===== src/rtl/io_port_bank.sv =====
// ============================================================================
// io_port_bank
// ----------------------------------------------------------------------------
// Purpose:
//   Bank of NUM_PORTS general-purpose I/O ports of WIDTH bits each, mapped
//   into the core's file-register address space beside the data RAM. Every
//   port owns a four-register block starting at BASE_ADDR + 4*p:
//     +0 PORT : write sets the output latch, read returns synchronised pins
//     +1 TRIS : per-bit direction, 1 = input (pin_oe = ~TRIS)
//     +2 IOCE : per-bit interrupt-on-change enable
//     +3 IOCF : per-bit sticky change flags; a write ANDs wdata into them
//   Pins pass through a two-flop synchroniser (S1, S2) and a history flop
//   (SP). Any enabled difference between S2 and SP sets the matching flag,
//   and irq is the OR of all flags in the bank.
//
// Ports:
//   clk      in   1                 single clock, rising edge
//   rst      in   1                 asynchronous reset, active low
//   addr     in   ADDR_W            register address
//   wr_en    in   1                 write strobe, one cycle per write
//   wdata    in   WIDTH             write data
//   rdata    out  WIDTH             combinational read data for addr
//   hit      out  1                 addr falls inside this bank's map
//   pin_in   in   NUM_PORTS*WIDTH   asynchronous pin levels, port p at [p*WIDTH +: WIDTH]
//   pin_out  out  NUM_PORTS*WIDTH   output latch values
//   pin_oe   out  NUM_PORTS*WIDTH   per-bit output enable (~TRIS)
//   irq      out  1                 OR of every IOCF bit
// ============================================================================
module io_port_bank #(
    parameter int unsigned NUM_PORTS = 2,
    parameter int unsigned WIDTH     = 8,
    parameter int unsigned ADDR_W    = 7,
    parameter int unsigned BASE_ADDR = 'h0C
) (
    input  logic                       clk,
    input  logic                       rst,
    input  logic [ADDR_W-1:0]          addr,
    input  logic                       wr_en,
    input  logic [WIDTH-1:0]           wdata,
    output logic [WIDTH-1:0]           rdata,
    output logic                       hit,
    input  logic [NUM_PORTS*WIDTH-1:0] pin_in,
    output logic [NUM_PORTS*WIDTH-1:0] pin_out,
    output logic [NUM_PORTS*WIDTH-1:0] pin_oe,
    output logic                       irq
);

    // ------------------------------------------------------------------------
    // Address map constants
    // ------------------------------------------------------------------------
    localparam int unsigned MAP_SIZE = 4 * NUM_PORTS;
    localparam int unsigned IDX_W    = ADDR_W - 1;

    localparam logic [ADDR_W:0] BASE_EXT = (ADDR_W + 1)'(BASE_ADDR);
    localparam logic [ADDR_W:0] SPAN_EXT = (ADDR_W + 1)'(MAP_SIZE);

    typedef enum logic [1:0] {
        REG_PORT = 2'd0,
        REG_TRIS = 2'd1,
        REG_IOCE = 2'd2,
        REG_IOCF = 2'd3
    } reg_offset_e;

    // ------------------------------------------------------------------------
    // Elaboration-time parameter checks
    // ------------------------------------------------------------------------
    if (NUM_PORTS < 1 || NUM_PORTS > 8) begin : g_bad_num_ports
        $error("io_port_bank: NUM_PORTS must be in 1..8");
    end

    if (ADDR_W < 3) begin : g_bad_addr_w
        $error("io_port_bank: ADDR_W must be at least 3");
    end

    if (BASE_ADDR + MAP_SIZE - 1 > (2 ** ADDR_W) - 1) begin : g_bad_map
        $error("io_port_bank: register map exceeds the address space");
    end

    // ------------------------------------------------------------------------
    // Per-port state
    // ------------------------------------------------------------------------
    logic [WIDTH-1:0] latQ  [NUM_PORTS];
    logic [WIDTH-1:0] latD  [NUM_PORTS];
    logic [WIDTH-1:0] trisQ [NUM_PORTS];
    logic [WIDTH-1:0] trisD [NUM_PORTS];
    logic [WIDTH-1:0] ioceQ [NUM_PORTS];
    logic [WIDTH-1:0] ioceD [NUM_PORTS];
    logic [WIDTH-1:0] iocfQ [NUM_PORTS];
    logic [WIDTH-1:0] iocfD [NUM_PORTS];
    logic [WIDTH-1:0] s1Q   [NUM_PORTS];
    logic [WIDTH-1:0] s2Q   [NUM_PORTS];
    logic [WIDTH-1:0] spQ   [NUM_PORTS];

    logic [WIDTH-1:0] chgEvent [NUM_PORTS];

    // ------------------------------------------------------------------------
    // Address decode
    // ------------------------------------------------------------------------
    logic [ADDR_W:0]    relAddr;
    logic [IDX_W-1:0]   portIdx;
    reg_offset_e        regSel;
    logic [NUM_PORTS-1:0] portSel;
    logic               irqAny;

    // The subtraction is one bit wider than addr so that addresses below the
    // base wrap to a large value and fail the span test instead of aliasing.
    assign relAddr = {1'b0, addr} - BASE_EXT;
    assign portIdx = relAddr[ADDR_W:2];
    assign regSel  = reg_offset_e'(relAddr[1:0]);
    assign hit     = ({1'b0, addr} >= BASE_EXT) && (relAddr < SPAN_EXT);

    // One-hot port select, qualified by hit so that out-of-map addresses
    // never select a port even when their upper bits happen to match.
    always_comb begin
        portSel = '0;
        for (int p = 0; p < int'(NUM_PORTS); p++) begin
            portSel[p] = hit && (portIdx == IDX_W'(p));
        end
    end

    // ------------------------------------------------------------------------
    // Read mux
    // ------------------------------------------------------------------------
    // PORT reads the synchronised pin level rather than the latch so firmware
    // sees what is actually on the pad, including pins driven externally.
    always_comb begin
        rdata = '0;
        for (int p = 0; p < int'(NUM_PORTS); p++) begin
            if (portSel[p]) begin
                case (regSel)
                    REG_PORT: rdata = s2Q[p];
                    REG_TRIS: rdata = trisQ[p];
                    REG_IOCE: rdata = ioceQ[p];
                    REG_IOCF: rdata = iocfQ[p];
                    default:  rdata = '0;
                endcase
            end
        end
    end

    // ------------------------------------------------------------------------
    // Change detection
    // ------------------------------------------------------------------------
    // Both rising and falling edges count; SP is S2 delayed by one clock, so
    // a single pin change produces a one-cycle event.
    always_comb begin
        for (int p = 0; p < int'(NUM_PORTS); p++) begin
            chgEvent[p] = (s2Q[p] ^ spQ[p]) & ioceQ[p];
        end
    end

    // ------------------------------------------------------------------------
    // Register next-state
    // ------------------------------------------------------------------------
    // The IOCF write term is applied first and the event term is ORed in
    // afterwards, so a clearing write that lands on the same edge as a new
    // change loses and the flag stays set.
    always_comb begin
        for (int p = 0; p < int'(NUM_PORTS); p++) begin
            latD[p]  = latQ[p];
            trisD[p] = trisQ[p];
            ioceD[p] = ioceQ[p];
            iocfD[p] = iocfQ[p];

            if (wr_en && portSel[p]) begin
                case (regSel)
                    REG_PORT: latD[p]  = wdata;
                    REG_TRIS: trisD[p] = wdata;
                    REG_IOCE: ioceD[p] = wdata;
                    REG_IOCF: iocfD[p] = iocfQ[p] & wdata;
                    default:  latD[p]  = latQ[p];
                endcase
            end

            iocfD[p] = iocfD[p] | chgEvent[p];
        end
    end

    // ------------------------------------------------------------------------
    // State registers and pin synchroniser
    // ------------------------------------------------------------------------
    // Reset leaves every pin as an input with interrupts disabled, so the
    // stale synchroniser contents after release cannot raise a flag.
    always_ff @(posedge clk or negedge rst) begin
        if (!rst) begin
            for (int p = 0; p < int'(NUM_PORTS); p++) begin
                latQ[p]  <= '0;
                trisQ[p] <= '1;
                ioceQ[p] <= '0;
                iocfQ[p] <= '0;
                s1Q[p]   <= '0;
                s2Q[p]   <= '0;
                spQ[p]   <= '0;
            end
        end else begin
            for (int p = 0; p < int'(NUM_PORTS); p++) begin
                latQ[p]  <= latD[p];
                trisQ[p] <= trisD[p];
                ioceQ[p] <= ioceD[p];
                iocfQ[p] <= iocfD[p];
                s1Q[p]   <= pin_in[p*WIDTH +: WIDTH];
                s2Q[p]   <= s1Q[p];
                spQ[p]   <= s2Q[p];
            end
        end
    end

    // ------------------------------------------------------------------------
    // Interrupt and pad outputs
    // ------------------------------------------------------------------------
    always_comb begin
        irqAny = 1'b0;
        for (int p = 0; p < int'(NUM_PORTS); p++) begin
            irqAny = irqAny | (|iocfQ[p]);
        end
    end

    assign irq = irqAny;

    // The latch drives pin_out unconditionally; the pad cell uses pin_oe to
    // decide whether it actually reaches the pin.
    for (genvar p = 0; p < int'(NUM_PORTS); p++) begin : g_pad
        assign pin_out[p*WIDTH +: WIDTH] = latQ[p];
        assign pin_oe[p*WIDTH +: WIDTH]  = ~trisQ[p];
    end

endmodule


===== config.mk =====
export PLATFORM = asap7
export DESIGN_NAME = io_port_bank
export DESIGN_NICKNAME = d
export VERILOG_FILES = /design/src/rtl/io_port_bank.sv
export SDC_FILE = /design/constraint.sdc
export NUM_CORES = 1
export LEC_CHECK = 0
export BUFFER_PORTS_ARGS = -buffer_cell BUFx2_ASAP7_75t_R
export CORE_ASPECT_RATIO = 1.2
export CORE_MARGIN = 1
export CORE_UTILIZATION = 32
export CORNER = WC
export CTS_BUF_LIST = BUFx4_ASAP7_75t_R BUFx8_ASAP7_75t_R
export CTS_CLUSTER_DIAMETER = 10
export DETAILED_ROUTE_END_ITERATION = 12
export SYNTH_ARGS = -nofsm -noshare
export SYNTH_HDL_FRONTEND = slang
export SYNTH_SLANG_ARGS = --single-unit

===== constraint.sdc =====
# times in ps, capacitances in fF
create_clock -name clk -period 330 [get_ports clk]
set_clock_uncertainty 10 [all_clocks]
set_input_delay 33 -clock clk [delete_from_list [all_inputs] [get_ports clk]]
set_output_delay 33 -clock clk [all_outputs]
set_load 0.5 [all_outputs]

Yosys cells after proc, flatten, opt, wreduce, memory -nomap -nowiden
Index checks and enable logic that the tools add are counted.

word-level totals
  register bits = 112
  bits in latches = 0
  RAM bits = 0
  memory bits (read-only) = 0
  input port bits = 34
  output and inout bits = 42
  logic and storage cells = 55
  memories = 0

operators by class
  add/sub/neg operators = 1
  $mul = 0
  divide/modulo/power cells = 0
  $lt $le $gt $ge = 2
  equal/unequal tests = 4
  shifts and indexed selects = 0
  mux-type cells = 8
  bitwise operators = 11
  reduce and logical (&&, ||, !) cells = 15

operators with widths
  kind                 count
  $pmux 8 s4           2
  $mux 8               6
  $and 8x8->8          4
  $not 8->8            2
  $or 8x8->8           2
  $reduce_or 8->1      2
  $xor 8x8->8          2
  $reduce_and 2->1     6
  $lt 8x4->1 const B   1
  $sub 7x4->8 const B  1
  $ge 7x4->1 const B   1
  $eq 6x1->1 const B   1
  $logic_not 6->1      1
  $logic_and 1x1->1    5
  $eq 2x2->1 const B   2
  $eq 2x1->1 const B   1
  $logic_not 2->1      1
  $or 1x1->1           1

Logic depth before layout (Yosys ltp)
Gate-level depths: netlist of the first run.

  word-level depth = 7
  mapped depth = 7

Least setup slack after synthesis of the first run
Ideal clock, no wire load.

  path type = input-to-reg
  from = input addr[2]
  to = register ioceQ[0] in the netlist's numbering
  setup time = 34.0 ps
  arrival time = 277.4 ps
  path slack = 8.6 ps
  stages = 6
  buffers on the path = 2
  path through = OR4x1 -> OR4x1 -> BUFx6f -> BUFx12f -> NAND2x1 -> OA21x2

on the way
  longest elaborated chain between the ends = 6
  elaborated cells on any way between the ends = 8
  classes of those cells = add/sub (1); order compare (2); eq/ne (1); reduce/logical (4)

ends and longest elaborated chain
  what                            RTL line  text
  start, declared                 37        input logic [ADDR_W-1:0] addr,
  $sub 7x4->8                     107       assign relAddr = {1'b0, addr} - BASE_EXT;
  $lt 8x4->1                      110       assign hit = ({1'b0, addr} >= BASE_EXT) && (relAddr < SPAN_EXT);
  $logic_and 1x1->1               110
  $logic_and 1x1->1 (*)           117       portSel[p] = hit && (portIdx == IDX_W'(p));
  $logic_and 1x1->1 (*)           165       if (wr_en && portSel[p]) begin
  $reduce_and 2->1 (no line) (*)  --
  end signal, assigned by index   199       ioceQ[p] <= ioceD[p];
  end, declared                   86        logic [WIDTH-1:0] ioceQ [NUM_PORTS];

Mark *: on every way between the ends. The rest lies on a longest branch, timed or not.
A chain may end at the register's enable or synchronous reset.

Worst setup path in the final report of the first run
  from = register iocfQ[7] in the netlist's numbering
  to = output rdata[7]

on the way
  longest elaborated chain between the ends = 2

ends and longest elaborated chain
  what                             RTL line  text
  start, declared                  88        logic [WIDTH-1:0] iocfQ [NUM_PORTS];
  start signal, assigned by index  200       iocfQ[p] <= iocfD[p];
  $pmux 8 s4                       130       case (regSel)
  $mux 8                           129       if (portSel[p]) begin
  end, declared                    40        output logic [WIDTH-1:0] rdata,

Every way passes these cells.

==> results of run 1 <==
[layout make-up]
type	instances	area [sq um]
tie cells	112	4.90
multi-input cells	259	26.7
clock buffers	12	1.30
well taps	122	3.56
repair buffers	221	17.3
fillers	1215	129
inverters	84	3.72
clock inverters	4	0.350
flip-flops and latches	112	42.5
[synthesized netlist by cell type]
master / instances / share of area
AND2x2: 3 / 0.0035
AND3x1: 26 / 0.030
AND4x1: 2 / 0.0027
AND5x1: 2 / 0.0031
AND5x2: 1 / 0.0039
AO21x1: 39 / 0.046
AO22x1: 8 / 0.014
AOI21x1: 16 / 0.025
BUFx12f: 1 / 0.0035
BUFx2: 9 / 0.0088
BUFx3: 8 / 0.0093
BUFx4f: 1 / 0.0016
BUFx6f: 2 / 0.0039
DFFASRHQNx1: 112 / 0.57
INVx1: 83 / 0.048
INVx4: 1 / 0.0012
NAND2x1: 31 / 0.036
NAND2x2: 1 / 0.0019
NAND3x1: 1 / 0.0021
NOR2x1: 10 / 0.012
NOR2x2: 1 / 0.0019
OA211x2: 24 / 0.037
OA21x2: 26 / 0.035
OAI21x1: 15 / 0.023
OR2x2: 7 / 0.0082
OR2x4: 1 / 0.0016
OR3x1: 26 / 0.030
OR4x1: 3 / 0.0041
TIEHIx1: 1 / 0.00058
XNOR2x2: 8 / 0.017
XOR2x2: 8 / 0.017
[final timing paths]
check,from,to,slack [ps],depth (start not counted)
max in group asynchronous,rst,trisQ[2],170,5
worst min-delay path,wdata[5],trisQ[5],6,4
worst max register to register,s2Q[3],iocfQ[3],68,3
worst max-delay path,iocfQ[7],rdata[7],-100,5
worst min register to register,s1Q[9],s2Q[9],50,1
min in group asynchronous,rst,spQ[13],16,5
[cell families after synthesis]
group,share of synthesized area
AOI/OAI and AO/OA,0.181
and+or+nand+nor,0.142
DFF,0.566
buffers and inverters,0.0766
xor gates and xnor gates,0.0342
other,0.000584
[flip-flops by register name, summed over array words and instances, names as in the netlist]
| name | flops |
|---|---|
| spQ | 16 |
| ioceQ | 16 |
| pin_out | 16 |
| trisQ | 16 |
| s2Q | 16 |
| s1Q | 16 |
| iocfQ | 16 |
[stage by stage]
stage / total power [mW] / cell area [sq um] / setup TNS [ps]
6_report: 0.600 / 100 / -849
5_1_grt: 0.622 / 100 / -986
4_1_cts: 0.602 / 100 / -890
3_5_place_dp: 0.428 / 91.7 / -312
3_3_place_gp: 0.426 / 91.7 / -239
2_1_floorplan: 0.381 / 79.8 / 0
[worst register-to-register path, stage by stage (launching register included)]
cell,delay (ps)
DFFASRHQNx1,106
BUFx2,41
XOR2x2,47
AO22x1,31
[routing by layer]
layer / up-vias / GRT usage
M1: 2092 / -
M2: 3221 / 0.158
M3: 305 / 0.152
M4: 55 / 0.0150
M5: 0 / 0.0223
M6: 0 / 0
M7: - / 0
[report_power, final]
group | total [mW] | leakage (nW) | switching, mW | internal, mW
clock | 0.163 | 27.1 | 0.102 | 0.0602
combinational | 0.136 | 685 | 0.0630 | 0.0720
sequential | 0.302 | 281 | 0.0168 | 0.285
[timing repair]
item	4_1_cts	5_1_grt
setup endpoints to repair	9	12
pin swaps	12	3
endpoints found under the hold margin	114	1
hold buffers	78	1
setup buffers	13	2
resized for setup	9	5
==> metrics, run 1 <==
Mapped Cells 477; post-synthesis sequential area ratio 0.566; fin util 0.437; Area Growth Syn to Fin 33.8%; Clk Latency, worst-skew pair 100 ps; wl on M2 662 microns; Worst Path Arrival 387 ps; crit path max-delay cell type DFFASRHQNx1; Die H 18.8 microns; maximum VDD drop 2.18 mV; pwr dens 5980 nW/um^2; Period minus WS final 430 ps; Worst Hold Class in2reg; hpwl dp 1280 microns; Worst-Margin Slew 163 ps; CTS root buf BUFx4; M3 Routed Length 882 microns; port bufs 75; First-pass DRT Iterations 3; Critical Path Source Type register; CTS tree built; via count 5673; critical path's largest stage delay 112 ps; Top Ports 76; pin count of the biggest net entering global routing 32; RSZ-0062 raised after global routing true; DR WL M4 128 microns; Final Cycle Share 1.30; Pins Over Slew Limit 0; grt ovf 0; Mapped Avg Cell Area 0.157 sq um; clock-pin slew on the worst setup and hold paths 48 ps; first-pass GRT wire length 2710 microns; DRC 0; drt via density 6.13; Synth Cell Area 75.0 sq um; Ys Warns 1; # diodes 0; critical path's top delay family compound AO/OA/AOI/OAI gates; final hold vios 0; Routed WL per cell 1.86 microns; Post-Place Cells 817; GPL Wtd Cong 0.571; die area 300 sq um; Leak Pwr 993 nW; Routed Antenna Nets 0; vias in the first global route 5386; Max Root-Sink Buffers 2; setup violators final 9; critical path endpoint category primary output; Total GRT Usage 0.0713; dpl ws -17.1 ps; top sig layer M5; synth unique cells 31; worst setup slack after layout -100 ps; Final Non-Filler Cells 926; Critical Setup Path Class reg2out; WP buf/inv 1; Rows 61; nets 833; Fin Hold WS 5.58 ps; Die W 16.0 microns; most common cell after layout, fill and taps aside BUFx2; Max-cap violations 0; WP data required 287 ps; Iteration-0 DRC Markers 187; clock sink count 112; CTS H-Tree Depth 3; outcome finished, violations left; share of cells above drive strength 1 0.396; commonest non-fill, non-tap cells in the layout BUFx2 (182), DFFASRHQNx1 (112), TIEHIx1 (112); Core ar. 229 sq um; Seq cells post-synth 112; failing checks negative setup slack; Slew HR 0.490; CP max FO 3; worst path cell trace NAND2x1 -> OA211x2 -> OA21x2 -> AO21x1 -> BUFx3; drt total wl 1720 microns; Max Freq 2320 MHz; initial core utilization 0.327; cts bufs inserted 9
(Power assumes the default switching activity.)
==> inputs of run 2 (changes only) <==
--- a/config.mk
+++ b/config.mk
@@ -9,9 +9,10 @@
 export CORE_ASPECT_RATIO = 1.2
 export CORE_MARGIN = 1
-export CORE_UTILIZATION = 32
+export CORE_UTILIZATION = 50
 export CORNER = WC
 export CTS_BUF_LIST = BUFx4_ASAP7_75t_R BUFx8_ASAP7_75t_R
 export CTS_CLUSTER_DIAMETER = 10
 export DETAILED_ROUTE_END_ITERATION = 12
+export PLACE_DENSITY = 0.75
 export SYNTH_ARGS = -nofsm -noshare
 export SYNTH_HDL_FRONTEND = slang
==> constraint.sdc (replaced) <==
# times in ps, capacitances in fF
create_clock -name clk -period 330 [get_ports clk]
set_clock_uncertainty 10 [all_clocks]
set_input_delay 16.5 -clock clk [delete_from_list [all_inputs] [get_ports clk]]
set_output_delay 16.5 -clock clk [all_outputs]
set_load 0.5 [all_outputs]
==> metrics, run 2 (synthesis results as in run 1) <==
outcome finished, violations left; failing checks negative setup slack; CTS tree built; setup violators final 9 (unchanged); hpwl dp 1140 microns (-11%); Final Cycle Share 1.25 (-0.0572); initial core utilization 0.509 (+0.183); Fin Hold WS 5.72 ps (+0.144 ps); Worst Hold Class in2reg; GR peak layer M3; fin util 0.679 (+0.242); Max Root-Sink Buffers 2 (unchanged); port bufs 75 (unchanged); Final Cell Area 99.9 sq um (-0.42%); grt ovf 0 (unchanged); grt M4 use 0.0241 (+0.00917); drt via density 6.27 (+2.3%); Routed WL per cell 1.81 microns (-3.0%); Area Growth Syn to Fin 33.3%; Total GRT Usage 0.0984 (+0.0272); Final Non-Filler Cells 910 (-1.7%); share of cells above drive strength 1 0.403 (+0.00719); via count 5703 (+0.53%); vias in the first global route 5242 (-2.7%); Critical Setup Path Class reg2out; first-pass GRT wire length 2560 microns (-5.5%); Critical Path Source Type register; final hold vios 0 (unchanged); critical path's largest stage delay 110 ps (-2 ps); Pins Over Slew Limit 0 (unchanged); worst setup slack after layout -81.3 ps (+18.9 ps); worst path cell trace NAND2x1 -> OA211x2 -> OA21x2 -> AO21x1 -> BUFx3; Die H 15.4 microns (-18%); Period minus WS final 411 ps (-18.9 ps); RSZ-0062 raised after global routing true; GPL Wtd Cong 0.561 (-1.7%); Top Ports 76 (unchanged); Placed Area 89.2 sq um (-2.8%); maximum VDD drop 3.82 mV (+75%); Post-Place Cells 774 (-5.3%); crit path max-delay cell type DFFASRHQNx1; critical path endpoint category primary output; CTS H-Tree Depth 3 (unchanged); WP data required 304 ps (+17 ps); # diodes 0 (unchanged); nets 841 (+0.96%); die area 203 sq um (-32%); Iteration-0 DRC Markers 154 (-18%); CTS root buf BUFx4; pin count of the biggest net entering global routing 36 (+13%); commonest non-fill, non-tap cells in the layout BUFx2 (206), DFFASRHQNx1 (112), TIEHIx1 (112); CP max FO 3 (unchanged); cts bufs inserted 9 (unchanged); pwr dens 6000 nW/um^2 (+0.24%); Fill cells 776 (-36%); Worst-Margin Slew 186 ps (+22.6 ps); Max Freq 2430 MHz (+4.6%); Slew HR 0.419 (-0.0705); M2 Resource Use GR 0.212 (+0.0530); clock-pin slew on the worst setup and hold paths 46 ps (-2 ps); Die W 13.2 microns (-17%); Clk Latency, worst-skew pair 98 ps (-2 ps); Routed Antenna Nets 0 (unchanged); DRC 0 (unchanged); most common cell after layout, fill and taps aside BUFx2; Worst Path Arrival 385 ps (-2 ps); Core ar. 147 sq um (-36%); Design Power 0.599 mW (-0.18%); drt total wl 1640 microns (-4.6%); Max-cap violations 0 (unchanged); clock sink count 112 (unchanged); Rows 49 (-20%); Leak Pwr 976 nW (-1.8%); First-pass DRT Iterations 4 (+1); GR Util M3 0.212 (+0.0600)
## run 2: changes by cell type in the layout (fill, tap and decap cells not counted), moves of 2 or more
cell,previous run,this run
BUFx2,182,206
BUFx3,27,15
BUFx6f,10,5
INVx5,2,0
## run 2: worst max-delay path, delay by kind of cell (launching register included)
kind            cells  cell delay [ps]
compound gates      3              130
flops               1              110
buf+inv             1               28
simple gates        1               18
## run 2: layout make-up
type                    instances  area [sq um]  share of cell area
inverters                      84          3.72              0.0372
tie cells                     112          4.90              0.0490
clock inverters                 3         0.190             0.00190
flip-flops and latches        112          42.5               0.425
clock buffers                  13          1.47              0.0147
multi-input cells             259          26.9               0.269
repair buffers                229          17.4               0.174
well taps                      98          2.86              0.0286
## run 2: per-stage QoR
step	TNS, ps	worst slack, ps
2_1_floorplan	0	25.1
3_3_place_gp	0	0.0961
3_5_place_dp	-0.317	-0.317
4_1_cts	-700	-83.8
5_1_grt	-797	-97.3
6_report	-667	-81.3
## run 2: final timing paths
path                           from  cells past startpoint     endpoint  slack (ps)
min in group asynchronous       rst                      5     ioceQ[6]           9
hold reg to reg              s1Q[4]                      1       s2Q[4]          50
setup / recovery           iocfQ[4]                      5     rdata[4]         -81
max in group asynchronous       rst                      5     trisQ[2]         169
setup reg to reg             s2Q[7]                      3     iocfQ[7]          67
hold / removal             wdata[2]                      4  pin_out[10]           6
## run 2: repair_timing
action | 4_1_cts | 5_1_grt
hold buffers | 84 | 16
setup buffers | 12 | 8
endpoints found under the hold margin | 187 | 17
setup endpoints to repair | 9 | 9
gates resized for setup | 9 | 2
pin swaps | 9 | 5
## run 2: where the power goes
part           internal, mW  switching, mW  leakage [nW]  total (mW)
combinational        0.0713         0.0637           667       0.136
sequential            0.285         0.0174           281       0.303
clock                0.0651         0.0956          27.2       0.161
## run 2: layer usage
| layer | vias to the layer above | routed length, microns |
|---|---|---|
| M5 | 0 | 61 |
| M3 | 393 | 863 |
| M7 | - | 0 |
| M4 | 56 | 168 |
| M1 | 2108 | - |
| M2 | 3146 | 549 |
| M6 | 0 | 0 |
==> inputs of run 3 (changes only) <==
- SETUP_SLACK_MARGIN: unset -> 20.0
==> metrics, run 3 (synthesis results as in run 1) <==
outcome finished, violations left; failing checks negative setup slack; DRC 0 (unchanged); commonest non-fill, non-tap cells in the layout BUFx2 (202), DFFASRHQNx1 (112), TIEHIx1 (112); Routed Antenna Nets 0 (unchanged); Max-cap violations 0 (unchanged); Design Power 0.600 mW (about the same); clock sink count 112 (unchanged); dpl ws -0.317 ps (unchanged); grt ovf 0 (unchanged); final hold vios 0 (unchanged); WP data required 304 ps (about the same); Pins Over Slew Limit 0 (unchanged); Placed Area 89.2 sq um (unchanged); Die H 15.4 microns (unchanged); drt via density 6.24 (-0.37%); port bufs 75 (unchanged); initial core utilization 0.509 (unchanged); crit path max-delay cell type DFFASRHQNx1; CTS H-Tree Depth 3 (unchanged); Core ar. 147 sq um (unchanged); cts bufs inserted 9 (unchanged); Worst-Margin Slew 186 ps (+0.269 ps); Iteration-0 DRC Markers 166 (+7.8%); Period minus WS final 412 ps (+0.426 ps); CTS root buf BUFx4; CP max FO 3 (unchanged); Total GRT Usage 0.0984 (unchanged); Die W 13.2 microns (unchanged); RSZ-0062 raised after global routing true; Leak Pwr 979 nW (+0.33%); WP buf/inv 1 (unchanged); critical path's top delay family compound AO/OA/AOI/OAI gates; Slew HR 0.418 (-0.000840); die area 203 sq um (unchanged); via count 5682 (-0.37%); Fin Hold WS 5.32 ps (-0.407 ps); Worst Hold Class in2reg; setup violators final 9 (unchanged); Fill cells 777 (+0.13%); first-pass GRT wire length 2560 microns (unchanged); vias in the first global route 5242 (unchanged); share of cells above drive strength 1 0.403 (unchanged); Post-Place Cells 774 (unchanged); Routed WL per cell 1.80 microns (-0.12%); Area Growth Syn to Fin 33.3% (about the same); critical path's largest stage delay 110 ps (about the same); Rows 49 (unchanged); pin count of the biggest net entering global routing 36 (unchanged); multi-input combinational cell area 26.9 sq um (unchanged); pwr dens 6000 nW/um^2 (about the same); Max Freq 2430 MHz (-0.10%); drt total wl 1640 microns (-0.12%); maximum VDD drop 3.82 mV (about the same); First-pass DRT Iterations 4 (unchanged); Clk Latency, worst-skew pair 98 ps (about the same); Max Root-Sink Buffers 2 (unchanged); Final Cycle Share 1.25 (+0.00129); register area 42.5 sq um (unchanged); Critical Path Source Type register; Top Ports 76 (unchanged); Final Cell Area 99.9 sq um (about the same); Worst Path Arrival 385 ps (about the same); critical path endpoint category primary output; clock-pin slew on the worst setup and hold paths 46 ps (about the same); hpwl dp 1140 microns (unchanged); Final Non-Filler Cells 910 (unchanged); worst setup slack after layout -81.8 ps (-0.426 ps); # diodes 0 (unchanged); most common cell after layout, fill and taps aside BUFx2; Critical Setup Path Class reg2out; GPL Wtd Cong 0.561 (unchanged); nets 841 (unchanged); worst path cell trace NAND2x1 -> OA211x2 -> OA21x2 -> AO21x1 -> BUFx3; CTS tree built
run 3: where the power goes:
group / internal [mW] / total [mW] / switching (mW)
sequential: 0.285 / 0.303 / 0.0174
clock: 0.0651 / 0.161 / 0.0958
combinational: 0.0717 / 0.136 / 0.0637
total: 0.422 / 0.600 / 0.177
run 3: repair_timing:
item / 4_1_cts / 5_1_grt
hold buffers: 84 / 16
gates resized for setup: 9 / 6
setup buffers: 12 / 8
setup endpoints to repair: 9 / 9
pin swaps: 9 / 5
endpoints found under the hold margin: 187 / 17
run 3: worst paths after layout:
path                                from           to  slack, ps  depth (start not counted)
min in group asynchronous            rst     ioceQ[6]          9                          5
worst max-delay path            iocfQ[4]     rdata[4]        -82                          5
worst min register to register    s1Q[4]       s2Q[4]         49                          1
max in group asynchronous            rst     trisQ[2]        169                          5
worst min-delay path            wdata[2]  pin_out[10]          5                          4
worst max register to register    s2Q[7]     iocfQ[7]         67                          3
run 3: worst reg2reg max path, stage by stage, from the launching register on:
cell         delay, ps
DFFASRHQNx1        106
BUFx2               42
XOR2x2              48
AO22x1              31
run 3: metrics by stage:
stage / setup TNS [ps] / utilization
final: -669 / 0.679
after global routing: -797 / 0.679
after CTS: -700 / 0.667
after detailed placement: -0.317 / 0.606
after global placement: 0 / 0.606
after floorplan: 0 / -
run 3: metal layers:
layer / global-route usage / wire (microns) / vias to the layer above
M7: 0 / 0 / -
M6: 0 / 0 / 0
M5: 0.0337 / 61 / 0
M4: 0.0241 / 164 / 58
M3: 0.212 / 864 / 380
M2: 0.212 / 551 / 3136
M1: - / - / 2108
run 3: layout make-up:
cell class,count,area share
multi-input cells,259,0.269
flip-flops and latches,112,0.425
repair buffers,229,0.175
well taps,98,0.0286
clock buffers,13,0.0147
clock inverters,3,0.00190
tie cells,112,0.0490
inverters,84,0.0372
